--- config.mk ---
export PLATFORM = asap7
export DESIGN_NAME = mem_access_unit
export DESIGN_NICKNAME = d
export VERILOG_FILES = /design/src/rtl/mips_mem_pkg.sv /design/src/rtl/mem_lane_align.sv /design/src/rtl/mem_access_unit.sv
export SDC_FILE = /design/constraint.sdc
export NUM_CORES = 1
export LEC_CHECK = 0
export ABC_CLOCK_PERIOD_IN_PS = 220
export BUFFER_PORTS_ARGS = -buffer_cell BUFx2_ASAP7_75t_R
export CAP_MARGIN = 5
export CORE_AREA = 1 1 15.4 15.6
export CORNER = BC
export CTS_BUF_LIST = BUFx16f_ASAP7_75t_R
export DETAILED_ROUTE_END_ITERATION = 12
export DIE_AREA = 0 0 16.4 16.6
export HOLD_SLACK_MARGIN = 10.0
export PLACE_DENSITY = 0.81
export SLEW_MARGIN = 20
export SYNTH_ARGS = -nofsm -noshare
export SYNTH_HDL_FRONTEND = slang
export SYNTH_SLANG_ARGS = --single-unit
--- constraint.sdc ---
# times in ps, capacitances in fF
create_clock -name clk -period 220 [get_ports clk]
set_input_delay 11 -clock clk [delete_from_list [all_inputs] [get_ports clk]]
set_output_delay 11 -clock clk [all_outputs]
set_load 2 [all_outputs]
--- src/rtl/mips_mem_pkg.sv ---
// Shared encodings for the data-memory load/store path of the MIPS core.
package mips_mem_pkg;

  localparam int ADDR_W_DEF = 10;

  localparam logic [1:0] SZ_B = 2'b00;
  localparam logic [1:0] SZ_H = 2'b01;
  localparam logic [1:0] SZ_W = 2'b10;

  typedef enum logic [2:0] {
    ST_IDLE = 3'd0,
    ST_RD   = 3'd1,
    ST_LDW  = 3'd2,
    ST_WR   = 3'd3,
    ST_RESP = 3'd4
  } state_t;

endpackage

--- src/rtl/mem_lane_align.sv ---
// Little-endian lane steering: load extract/extend, sub-word store merge and
// alignment check. Purely combinational.
module mem_lane_align
  import mips_mem_pkg::*;
(
  input  logic [31:0] word_i,
  input  logic [31:0] new_i,
  input  logic [1:0]  addr_lo_i,
  input  logic [1:0]  size_i,
  input  logic        signed_i,
  input  logic [1:0]  chk_addr_lo_i,
  input  logic [1:0]  chk_size_i,
  output logic [31:0] ld_data_o,
  output logic [31:0] st_word_o,
  output logic        misaligned_o
);

  logic [7:0]  byte_sel;
  logic [15:0] half_sel;

  always_comb begin
    case (addr_lo_i)
      2'd0:    byte_sel = word_i[7:0];
      2'd1:    byte_sel = word_i[15:8];
      2'd2:    byte_sel = word_i[23:16];
      default: byte_sel = word_i[31:24];
    endcase
    half_sel = addr_lo_i[1] ? word_i[31:16] : word_i[15:0];
  end

  always_comb begin
    case (size_i)
      SZ_B:    ld_data_o = {{24{signed_i & byte_sel[7]}}, byte_sel};
      SZ_H:    ld_data_o = {{16{signed_i & half_sel[15]}}, half_sel};
      default: ld_data_o = word_i;
    endcase
  end

  // Sub-word stores keep the old word and overwrite only the addressed lane.
  always_comb begin
    st_word_o = word_i;
    case (size_i)
      SZ_B: begin
        case (addr_lo_i)
          2'd0:    st_word_o[7:0]   = new_i[7:0];
          2'd1:    st_word_o[15:8]  = new_i[7:0];
          2'd2:    st_word_o[23:16] = new_i[7:0];
          default: st_word_o[31:24] = new_i[7:0];
        endcase
      end
      SZ_H: begin
        if (addr_lo_i[1]) st_word_o[31:16] = new_i[15:0];
        else              st_word_o[15:0]  = new_i[15:0];
      end
      default: st_word_o = new_i;
    endcase
  end

  assign misaligned_o = (chk_size_i == 2'b11)
                      | ((chk_size_i == SZ_H) & chk_addr_lo_i[0])
                      | ((chk_size_i == SZ_W) & (|chk_addr_lo_i));

endmodule

--- src/rtl/mem_access_unit.sv ---
// Load/store initiator for the word-addressed data memory. One request at a
// time; sub-word stores are done as read-modify-write.
module mem_access_unit
  import mips_mem_pkg::*;
#(
  parameter int ADDR_W = ADDR_W_DEF
) (
  input  logic              clk,
  input  logic              rst_n,
  input  logic              req_valid,
  output logic              req_ready,
  input  logic              req_we,
  input  logic [1:0]        req_size,
  input  logic              req_signed,
  input  logic [31:0]       req_addr,
  input  logic [31:0]       req_wdata,
  output logic              rsp_valid,
  input  logic              rsp_ready,
  output logic [31:0]       rsp_rdata,
  output logic              rsp_err,
  output logic              dm_wr,
  output logic [ADDR_W-1:0] dm_addr,
  output logic [31:0]       dm_wdata,
  input  logic [31:0]       dm_rdata,
  output state_t            dbg_state
);

  // Handshake: a request transfers on a rising edge where req_valid and
  // req_ready are both 1; a response transfers where rsp_valid and rsp_ready
  // are both 1. Valid is never withdrawn by this unit before its transfer.

  state_t              state_q, state_d;
  logic                we_q, we_d;
  logic [1:0]          size_q, size_d;
  logic                signed_q, signed_d;
  logic [1:0]          addr_lo_q, addr_lo_d;
  logic [31:0]         wdata_q, wdata_d;
  logic                err_q, err_d;
  logic [31:0]         rdata_q, rdata_d;
  logic                dm_wr_q, dm_wr_d;
  logic [ADDR_W-1:0]   dm_addr_q, dm_addr_d;
  logic [31:0]         dm_wdata_q, dm_wdata_d;

  logic [31:0] ld_data;
  logic [31:0] st_word;
  logic        misaligned;
  logic        unused_addr_hi;

  assign unused_addr_hi = ^req_addr[31:ADDR_W+2];

  mem_lane_align u_align (
    .word_i        (dm_rdata),
    .new_i         (wdata_q),
    .addr_lo_i     (addr_lo_q),
    .size_i        (size_q),
    .signed_i      (signed_q),
    .chk_addr_lo_i (req_addr[1:0]),
    .chk_size_i    (req_size),
    .ld_data_o     (ld_data),
    .st_word_o     (st_word),
    .misaligned_o  (misaligned)
  );

  always_comb begin
    state_d    = state_q;
    we_d       = we_q;
    size_d     = size_q;
    signed_d   = signed_q;
    addr_lo_d  = addr_lo_q;
    wdata_d    = wdata_q;
    err_d      = err_q;
    rdata_d    = rdata_q;
    dm_wr_d    = 1'b0;
    dm_addr_d  = dm_addr_q;
    dm_wdata_d = dm_wdata_q;

    case (state_q)
      ST_IDLE: begin
        if (req_valid) begin
          we_d      = req_we;
          size_d    = req_size;
          signed_d  = req_signed;
          addr_lo_d = req_addr[1:0];
          wdata_d   = req_wdata;
          err_d     = misaligned;
          rdata_d   = 32'd0;
          if (misaligned) begin
            state_d = ST_RESP;
          end else begin
            dm_addr_d = req_addr[ADDR_W+1:2];
            if (req_we && (req_size == SZ_W)) begin
              state_d    = ST_WR;
              dm_wr_d    = 1'b1;
              dm_wdata_d = req_wdata;
            end else begin
              state_d = ST_RD;
            end
          end
        end
      end
      ST_RD: begin
        if (we_q) begin
          state_d    = ST_WR;
          dm_wr_d    = 1'b1;
          dm_wdata_d = st_word;
        end else begin
          state_d = ST_LDW;
        end
      end
      ST_LDW: begin
        rdata_d = ld_data;
        state_d = ST_RESP;
      end
      ST_WR: begin
        state_d = ST_RESP;
      end
      ST_RESP: begin
        if (rsp_ready) state_d = ST_IDLE;
      end
      default: begin
        state_d = ST_IDLE;
      end
    endcase
  end

  always_ff @(posedge clk or negedge rst_n) begin
    if (!rst_n) begin
      state_q    <= ST_IDLE;
      we_q       <= 1'b0;
      size_q     <= SZ_B;
      signed_q   <= 1'b0;
      addr_lo_q  <= 2'd0;
      wdata_q    <= 32'd0;
      err_q      <= 1'b0;
      rdata_q    <= 32'd0;
      dm_wr_q    <= 1'b0;
      dm_addr_q  <= '0;
      dm_wdata_q <= 32'd0;
    end else begin
      state_q    <= state_d;
      we_q       <= we_d;
      size_q     <= size_d;
      signed_q   <= signed_d;
      addr_lo_q  <= addr_lo_d;
      wdata_q    <= wdata_d;
      err_q      <= err_d;
      rdata_q    <= rdata_d;
      dm_wr_q    <= dm_wr_d;
      dm_addr_q  <= dm_addr_d;
      dm_wdata_q <= dm_wdata_d;
    end
  end

  assign req_ready = (state_q == ST_IDLE);
  assign rsp_valid = (state_q == ST_RESP);
  assign rsp_rdata = rdata_q;
  assign rsp_err   = err_q;
  assign dm_wr     = dm_wr_q;
  assign dm_addr   = dm_addr_q;
  assign dm_wdata  = dm_wdata_q;
  assign dbg_state = state_q;

endmodule

# Word-level counts from Yosys, hierarchy flattened
# Index checks and enable logic that the tools add are counted.
# classes
bitwise_logic,7
eq_ne,15
reduce_logical,14
n_mux,28
# op_table
op,n
$pmux 32 s2,4
$mux 32,5
$mux 16,3
$mux 8,4
$pmux 8 s3,1
$pmux 3 s4,1
$mux 3,3
$eq 2x1->1 const B,3
$eq 2x2->1 const B,3
$eq 3x2->1 const B,2
$ne 2x2->1 const B,3
$reduce_and 2->1,3
$mux 1,5
$reduce_and 5->1,1
$and 1x1->1,4
$logic_not 2->1,2
$ne 2x1->1 const B,2
$reduce_bool 2->1,2
$reduce_or 2->1,2
$eq 3x1->1 const B,1
$eq 3x3->1 const B,1
$logic_not 3->1,1
$reduce_and 3->1,1
$reduce_or 3->1,1
5 further kinds,6
# totals
register_bits,117
elab_cells,75

# Longest topological paths before layout
# Gate-level depths: netlist (run 1).
# depth
ltp_word,7
ltp_mapped,9
depth_no_buf,7

# Hierarchy
# A second synthesis (run 1) with hierarchy kept.
# unflattened
hier_cells,807
hier_area_um2,105.370
# modules_own_cells
mod,area_each_um2,cells_each,instances
mem_access_unit,79.403,550,1
mem_lane_align,25.967,257,1

# Worst setup path before layout (run 1)
# No wires, ideal clock.
# synth_path
path_type,register -> register
startpoint,"register state_q[2], in the netlist dbg_state[2]"
endpoint,"register dm_wdata_q[26], in the netlist dm_wdata[26]"
setup_ps,15.4
path_stages_with_launch,10
required_time_ps,204.6
slack_ps,16.6
period_less_slack_ps,203.4
n_path_buf,3
t_arrival_ps,188.0
cell_sequence,DFFASRHQNx1 AND3x1 BUFx3 AND2x4 AOI21x1 INVx2 BUFx6f BUFx12f OAI21x1 OAI22x1
# synth_between
elab_chain_cells,3
elab_cells_between_ends,9
# synth_rtl
element,line,text
from (decl),mem_access_unit.sv:32,"state_t state_q, state_d;"
from (signal assigned),mem_access_unit.sv:140,state_q <= state_d;
$logic_not 3->1 *,n/a,
via req_ready,mem_access_unit.sv:11,"output logic req_ready,"
"$ne 2x1->1 (no line), or another cell as far along",n/a,
$reduce_and 5->1 (no line),n/a,
to (signal assigned),mem_access_unit.sv:150,dm_wdata_q <= dm_wdata_d;
to (decl),mem_access_unit.sv:42,"logic [31:0] dm_wdata_q, dm_wdata_d;"
# The timed path passes the listed nets; every way through them passes the cells marked *.
# A chain may end at the register's enable or synchronous reset.

# Worst setup path in the final report (run 1)
# layout_path
startpoint,"register state_q[2], in the netlist dbg_state[2]"
endpoint,register wdata_q[17]
# layout_between
elab_chain_cells,2
# layout_rtl
element,line,text
$logic_not 3->1,mem_access_unit.sv:77,case (state_q)
$reduce_and 2->1 (no line),n/a,
to (signal assigned),mem_access_unit.sv:145,wdata_q <= wdata_d;
to (decl),mem_access_unit.sv:37,"logic [31:0] wdata_q, wdata_d;"
# Every way passes these cells.

==> results of run 1 <==
[worst min-delay path by stage]
stage	start	end	slack (ps)	cells past startpoint
6_report	dm_rdata[19]	rsp_rdata[19]$_DFFE_PN0P_	11	4
5_1_grt	dm_rdata[19]	rsp_rdata[19]$_DFFE_PN0P_	11	4
4_1_cts	dm_rdata[19]	rsp_rdata[19]$_DFFE_PN0P_	-0.5	3
3_5_place_dp	rsp_ready	dbg_state[2]$_DFFE_PN0P_	21	2
3_3_place_gp	rsp_ready	dbg_state[2]$_DFFE_PN0P_	21	2
2_1_floorplan	rst_n	addr_lo_q[0]$_DFFE_PN0P_	-6	0
[layout make-up]
type	instances	area [µm²]	share of cell area, %
clock buffers	17	5.45	3.75
clock inverters	14	0.889	0.612
inverters	113	5.00	3.44
multi-input cells	462	48.1	33.1
flip-flops and latches	117	44.4	30.5
well taps	106	3.09	2.13
tie cells	117	5.12	3.52
repair buffers	437	33.4	23.0
[cells in the mapped netlist (12+ instances only)]
| library cell | count |
|---|---|
| OAI21x1 | 41 |
| AO22x1 | 13 |
| AND3x1 | 21 |
| AND2x2 | 15 |
| DFFASRHQNx1 | 117 |
| OA21x2 | 51 |
| NOR2x1 | 42 |
| AOI21x1 | 19 |
| NAND2x1 | 12 |
| BUFx2 | 45 |
| OR2x2 | 17 |
| INVx1 | 111 |
| OA211x2 | 50 |
| AO21x1 | 92 |
| OAI22x1 | 25 |
| OR3x1 | 37 |
[critical path, cell delays in order, from the launching register on]
cell and delay (ps):
DFFASRHQNx1 50, AND3x1 27, AND2x4 18, BUFx6f 22, NOR2x1 20, AO21x1 20, BUFx2 14
[per-layer routing]
metal	track usage, %	vias up	part of all wire [%]
M1	-	3513	-
M2	28.4	5064	30
M3	26.1	926	51
M4	3.99	129	15
M5	3.82	0	3.9
M6	0	0	0
M7	0	-	0
[cells by family after synthesis]
family / Yosys count / share of synthesized area [%]
flip-flops: 117 / 43.4
AND/OR/NAND/NOR: 149 / 12.9
AO/OA/AOI/OAI: 313 / 34.1
other: 1 / 0.0428
buffers and inverters: 171 / 9.53
[sequential cells by signal, summed over array words and instances, names as in the netlist]
signal,cells
signed_q,1
dm_wdata,32
rsp_err,1
dm_wr,1
addr_lo_q,2
we_q,1
size_q,2
dm_addr,10
wdata_q,32
dbg_state,3
rsp_rdata,32
[report_power, final]
group          switching [W]  leakage, nW  internal [W]
clock network       0.000403         6.08      0.000726
logic                0.00156         55.6       0.00153
registers           0.000295         13.1       0.00129
total                0.00226         74.8       0.00355
[through the flow]
step	setup WS [ps]	cell area, µm²	hold WS (ps)	util, %	power, W
global route	-0.967	145	10.5	70.7	0.00597
global placement	4.10	121	20.6	59.0	0.00431
finish	-2.66	145	10.7	70.7	0.00582
floorplan	16.6	107	-5.90	-	0.00376
CTS	2.24	144	-0.465	70.2	0.00573
detailed placement	1.55	121	20.9	59.0	0.00434
[timing repair]
item / 4_1_cts / 5_1_grt
pin swaps: 0 / 4
gates resized for setup: 1 / 4
hold buffers: 229 / 7
endpoints found under the hold margin: 231 / 9
setup endpoints to repair: 10 / 40
setup buffers: 0 / 6
==> results.cfg, run 1 <==
[sta]
slew_violations = 0
finalCriticalPeriod_ps = 223
finalClockSkew_ps = 4.78
layout_setup_ws_ps = -2.66
relSlewSlack_pct = 53.5
tightest_slew_ps = 149
fin_setup_tns_ps = -5.53
fin_crit_sh_pct = 101
hold_viol = 0
finalSetupViolations = 3
max_freq_mhz = 4490
rsz0062_at_grt = true

[layout]
fin_nets = 1369
fill_cells = 895
instances_no_fill = 1383
final_cell_mix = BUFx2 (399), DFFASRHQNx1 (117), TIEHIx1 (117)
drive_gt1_share_pct = 47.8
layout_commonest_cell = BUFx2
diodes = 0
area_growth_pct = 42.2

[floorplanning]
rows = 53
die_x_um = 16.4
ios = 185
initial_utilization_pct = 49.7
die_area_um2 = 272
fp.coreArea_um2 = 206
die_h_um = 16.6

[setup_path]
timing.rr.start = dbg_state[2]$_DFFE_PN0P_
setup.worst_path.start = dbg_state[2]$_DFFE_PN0P_
crit_end = wdata_q[17]$_DFFE_PN0P_
required_ps = 260
cp-start-kind = flop
reg2regPathDepth = 6
worstSetupPathType = reg2reg
cp_max_fo = 64
reg2reg_to = wdata_q[17]$_DFFE_PN0P_
endpoint_kind = flop
reg2reg_slack_ps = -3
crit_arrival_ps = 262

[yosys]
syn-cell-area_um2 = 102
ys_types = 34
post-synth-top-area-fraction_pct = 43.4
synth_ff_type = DFFASRHQNx1
async_reset_ff_share_pct = 100
synth_seq_cells = 117
netlist_instances = 751
yosys_warnings = 1
yosys.area.top_type = DFFASRHQNx1
synth_area_leaders = DFFASRHQNx1 (43%), AO21x1 (7.9%), OA211x2 (5.7%)
syn_avg_cell_area_um2 = 0.136
synth-seq-area-share_pct = 43.4

[power_and_ir_drop]
max-vdd-ir-drop_v = 0.0133
power_density_nw_per_um2 = 40000
leakage_nw = 74.8

[global_routing]
grt_pass1_vias = 8779
grt_max_degree = 65
track_usage_pct = 12.7
grt_pass1_wl_um = 4440
overflow = 0

[route]
drtAntennaViolNets = 0
first_pass_iters = 4
initialDrtViolationCount = 293
num_vias = 9632
wl_um = 2880
wl_m4_um = 418
routedWlPerCell_um = 2.08
wl_m3_um = 1470
drt-m2-wl_um = 875
drc = 0
vias_per_cell = 6.96

[job]
drv_cap = 0

[clock_tree]
cts_tree = done
clock_sinks = 117
clk_pin_slew_ps = 10
htree_levels = 4
clock-root-buffer = BUFx16f
cts_buffer_depth = 2
clk_latency_ps = 48
cts_buffers = 17

[placed_design]
place_congestion = 0.583
dp.cells = 1110
io_buffers = 164
place_hpwl_um = 1940

[worst_hold_path]
min_path_type = in2reg

[outcome]
violations = negative setup slack
status = finished with violations
(Power assumes the default switching activity.)
==> run 2: changes to the inputs <==
- SETUP_SLACK_MARGIN: default -> 2.0
==> run 2 against run 1 <==
The flow now finishes without violations; sequential share of layout area decreased by 0.16 points; clock power about the same; total power grew 0.46%; sequential power about the same; register-to-register slack improved by 5 ps; cell count is 0.29% higher; non-clock buffer count grew 3; hold slack lost 2.7 ps; combinational power barely moved; die area unchanged; wire length up 1.2%; clock skew decreased by 0.39 ps.
==> results.cfg, run 2 (synthesized netlist as in run 1, its figures left out) <==
[route]
wl_um = 2910
drtAntennaViolNets = 0
wl_m4_um = 411
first_pass_iters = 4
drt-m2-wl_um = 893
vias_per_cell = 6.92
initialDrtViolationCount = 317
num_vias = 9592
routedWlPerCell_um = 2.10
drc = 0
wl_m3_um = 1490

[sta]
max_freq_mhz = 4600
relSlewSlack_pct = 57.9
fin_crit_sh_pct = 98.8
finalSetupViolations = 0
fin_setup_tns_ps = 0
finalClockSkew_ps = 4.39
finalCriticalPeriod_ps = 217
rsz0062_at_grt = false
slew_violations = 0
hold_viol = 0
tightest_slew_ps = 135

[global_routing]
grt_max_degree = 65
grt_pass1_wl_um = 4450
overflow = 0
grt_pass1_vias = 8834
track_usage_pct = 12.7

[worst_hold_path]
hold_end = rsp_rdata[19]$_DFFE_PN0P_
hold_depth = 4
min_path_type = in2reg
min_from = dm_rdata[19]

[setup_path]
crit_slowest_cell = DFFASRHQNx1
reg2reg_slack_ps = 3
cp-start-kind = flop
critical_path_depth = 6
crit_arrival_ps = 257
endpoint_kind = flop
reg2reg_to = rsp_rdata[8]$_DFFE_PN0P_
crit_buf_inv = 2
required_ps = 260
cp_top_family = flip-flops
setup.worst_path.start = dbg_state[2]$_DFFE_PN0P_
timing.rr.start = dbg_state[2]$_DFFE_PN0P_
reg2regPathDepth = 6
cp_max_fo = 38
critPathMaxStageDelay_ps = 50
worstSetupPathType = reg2reg
path_cells = AND3x1, AND2x4, BUFx3, OA21x2, AOI21x1, BUFx2

[layout]
final_cell_mix = BUFx2 (398), DFFASRHQNx1 (117), TIEHIx1 (117)
layout_commonest_cell = BUFx2
diodes = 0
area_growth_pct = 42.9
instances_no_fill = 1387
regArea_um2 = 44.4
multi_input_area_um2 = 48.2
fin_nets = 1373
fill_cells = 878
drive_gt1_share_pct = 48.2

[power_and_ir_drop]
power_density_nw_per_um2 = 40000
max-vdd-ir-drop_v = 0.0136
leakage_nw = 75.8

[job]
drv_cap = 0

[floorplanning]
die_area_um2 = 272
die_h_um = 16.6
initial_utilization_pct = 49.7
ios = 185
fp.coreArea_um2 = 206
die_x_um = 16.4
rows = 53

[clock_tree]
clk_latency_ps = 47
cts_tree = done
clock-root-buffer = BUFx16f
cts_buffers = 17
htree_levels = 4
cts_buffer_depth = 2
clk_pin_slew_ps = 10
clock_sinks = 117

[placed_design]
dp.cells = 1110
place_hpwl_um = 1940
io_buffers = 164
place_congestion = 0.583

[outcome]
status = complete, no violations
[run 2: cell types whose count changed in the layout (fill, tap and decap cells not counted), moves of 2 or more]
cell and change:
NOR2x2 +2, INVx2 +2, BUFx3 +3, NOR2x1 -2
[run 2: worst max-delay path by stage]
stage	to	slack (ps)
global placement	dm_wdata[6]$_DFFE_PN0P_	4
floorplan	dm_wdata[26]$_DFFE_PN0P_	17
global route	dm_wdata[8]$_DFFE_PN0P_	0.2
finish	rsp_rdata[8]$_DFFE_PN0P_	3
detailed placement	dm_wdata[0]$_DFFE_PN0P_	2
CTS	dm_wdata[7]$_DFFE_PN0P_	2
[run 2: per-layer routing]
metal | share of wire [%] | vias up | GRT usage, %
M3 | 51 | 878 | 26.0
M6 | 0 | 0 | 0
M1 | - | 3521 | -
M4 | 14 | 135 | 3.85
M5 | 4.0 | 0 | 4.07
M7 | 0 | - | 0
M2 | 31 | 5058 | 28.4
[run 2: timing repair]
| action | CTS | global route |
|---|---|---|
| endpoints found under the hold margin | 231 | 5 |
| resized for setup | 1 | 8 |
| setup buffers | 0 | 10 |
| endpoints found under the setup margin | 21 | 41 |
| hold buffers | 229 | 5 |
| pin swaps | 0 | 6 |
| cloned | 0 | 2 |
[run 2: worst register-to-register path, stage delays in order, from the launching register on]
cell	delay, ps
DFFASRHQNx1	50
AND3x1	27
AND2x4	18
BUFx3	33
OA21x2	59
AOI21x1	7
BUFx2	16
[run 2: cell type report]
type,count,area share [%]
inverters,113,3.43
flip-flops and latches,117,30.4
clock inverters,14,0.609
multi-input cells,462,33.0
well taps,106,2.12
repair buffers,440,23.2
clock buffers,17,3.73
tie cells,117,3.50
repair inverters,1,0.0399
[run 2: power by group]
group | total, W | internal [W] | switching, W
Combinational | 0.00312 | 0.00155 | 0.00157
Sequential | 0.00159 | 0.00129 | 0.000297
Clock | 0.00113 | 0.000726 | 0.000403
Total | 0.00584 | 0.00357 | 0.00227
[run 2: stage by stage]
| stage | worst slack, ps | power [W] | utilization (%) | instance area (µm²) | hold WS, ps |
|---|---|---|---|---|---|
| 2_1_floorplan | 16.6 | 0.00376 | - | 107 | -5.90 |
| 3_3_place_gp | 4.10 | 0.00431 | 59.0 | 121 | 20.6 |
| 3_5_place_dp | 1.55 | 0.00434 | 59.0 | 121 | 20.9 |
| 4_1_cts | 2.24 | 0.00572 | 70.2 | 144 | 4.51 |
| 5_1_grt | 0.221 | 0.00600 | 71.1 | 146 | 11.7 |
| 6_report | 2.74 | 0.00584 | 71.1 | 146 | 8.03 |
==> run 3: changes to the inputs <==
- ABC_CLOCK_PERIOD_IN_PS: 220 -> 191
- PLACE_DENSITY: 0.81 -> 0.84
- clock period: 220 -> 191 ps (I/O delays scaled with it)
==> run 3 against run 2 <==
The flow now finishes with violations (negative setup slack); maximum frequency is 4.4% higher; cell area is 5.6% higher; sequential power is 14% higher; register-to-register slack worse by 20 ps.
==> results.cfg, run 3 (synthesized netlist as in run 1, its figures left out) <==
[outcome]
status = finished with violations
violations = negative setup slack

[worst_hold_path]
hold_depth = 5
min_path_type = in2reg

[clock_tree]
cts_buffers = 17
cts_tree = done
clk_pin_slew_ps = 10
cts_buffer_depth = 2
htree_levels = 4
clock-root-buffer = BUFx16f
clock_sinks = 117
clk_latency_ps = 52

[placed_design]
place_hpwl_um = 2010
io_buffers = 164
placedInstanceArea_um2 = 125
place_congestion = 0.590
dp_slack_ps = -5.24

[sta]
relSlewSlack_pct = 75.2
slew_violations = 0
fin_crit_sh_pct = 109
finalSetupViolations = 63
rsz0062_at_grt = true
finalCriticalPeriod_ps = 208
finalClockSkew_ps = 9.66
hold_viol = 0
max_freq_mhz = 4810
layout_setup_ws_ps = -17.0
tightest_slew_ps = 79.4

[setup_path]
cp-start-kind = flop
required_ps = 231
cp_max_fo = 8
endpoint_kind = flop
reg2regPathDepth = 7
worstSetupPathType = reg2reg
crit_arrival_ps = 248

[floorplanning]
die_h_um = 16.6
initial_utilization_pct = 49.7
fp.coreArea_um2 = 206
rows = 53
die_area_um2 = 272
die_x_um = 16.4
ios = 185

[global_routing]
gr-usage-m4_pct = 4.77
use_m3_pct = 28.6
track_usage_pct = 13.9
grt_max_degree = 45
grt.busiest_layer = M2
overflow = 0
use_m2_pct = 30.3
grt_pass1_vias = 9134
grt_pass1_wl_um = 4780

[route]
initialDrtViolationCount = 226
first_pass_iters = 6
wl_um = 3410
drc = 0
drtAntennaViolNets = 0
routedWlPerCell_um = 2.40
vias_per_cell = 7.29
num_vias = 10368

[layout]
final_cell_mix = BUFx2 (381), DFFASRHQNx1 (117), TIEHIx1 (117)
fill_cells = 790
layout_commonest_cell = BUFx2
fin_area_um2 = 154
diodes = 0
fin_nets = 1408
drive_gt1_share_pct = 50.6
fin_util_pct = 75.0
area_growth_pct = 50.9

[power_and_ir_drop]
leakage_nw = 85.6
max-vdd-ir-drop_v = 0.0154
power_density_nw_per_um2 = 47000

[job]
drv_cap = 0
==> run 3: changes by cell type in the layout (fill, tap and decap cells not counted), sizes merged <==
cell,change
BUF,+35
OA211,+1
==> run 3: layout make-up <==
type	count	area (µm²)	share of cell area [%]
tie cells	117	5.12	3.32
clock buffers	17	5.45	3.54
repair buffers	475	40.8	26.4
inverters	113	5.07	3.29
multi-input cells	463	49.0	31.8
clock inverters	15	1.31	0.851
well taps	106	3.09	2.00
flip-flops and latches	117	44.4	28.8
==> run 3: worst paths after layout <==
check                                         startpoint                        to  slack [ps]
worst max register to register  addr_lo_q[0]$_DFFE_PN0P_   dm_wdata[7]$_DFFE_PN0P_         -17
worst min register to register  dm_wdata[19]$_DFFE_PN0P_  dm_wdata[19]$_DFFE_PN0P_          38
worst max-delay path            addr_lo_q[0]$_DFFE_PN0P_   dm_wdata[7]$_DFFE_PN0P_         -17
min in group asynchronous                          rst_n  dm_wdata[28]$_DFFE_PN0P_          11
worst min-delay path                       req_wdata[21]   wdata_q[21]$_DFFE_PN0P_           7
max in group asynchronous                          rst_n    wdata_q[9]$_DFFE_PN0P_         140
==> run 3: per-layer routing <==
layer,wire (µm),part of all wire [%],vias up
M1,-,-,3595
M2,933,27,5409
M3,1740,51,1191
M4,578,17,169
M5,154,4.5,4
M6,4,0.12,0
M7,0,0,-
==> run 3: power by group <==
part           total (W)  switching [W]  internal, W  leakage [nW]
logic            0.00405        0.00200      0.00205          66.0
registers        0.00181       0.000324      0.00149          13.1
clock network    0.00138       0.000522     0.000862          6.52
total            0.00725        0.00285      0.00440          85.6
==> run 3: critical path, cell delays in order (launching register included) <==
cell         delay (ps)
DFFASRHQNx1          55
INVx1                19
BUFx3                20
NAND2x1              13
BUFx3                18
AOI21x1              21
OR3x1                27
AO32x1               25
==> run 3: per-stage QoR <==
step,hold WS [ps],total power (W),instances,TNS [ps]
6_report,7.29,0.00725,1423,-411
5_1_grt,6.53,0.00740,1423,-483
4_1_cts,10.1,0.00685,1406,-168
3_5_place_dp,17.9,0.00521,1141,-77.4
3_3_place_gp,17.2,0.00517,1141,-34.7
2_1_floorplan,-7.35,0.00435,867,-228
==> run 3: repair_timing <==
item / 4_1_cts / 5_1_grt
pin swaps: 39 / 29
hold buffers: 217 / 0
gates cloned: 7 / 9
hold endpoints to repair: 231 / 0
gates resized for setup: 21 / 38
setup endpoints to repair: 61 / 108
setup buffers: 9 / 9
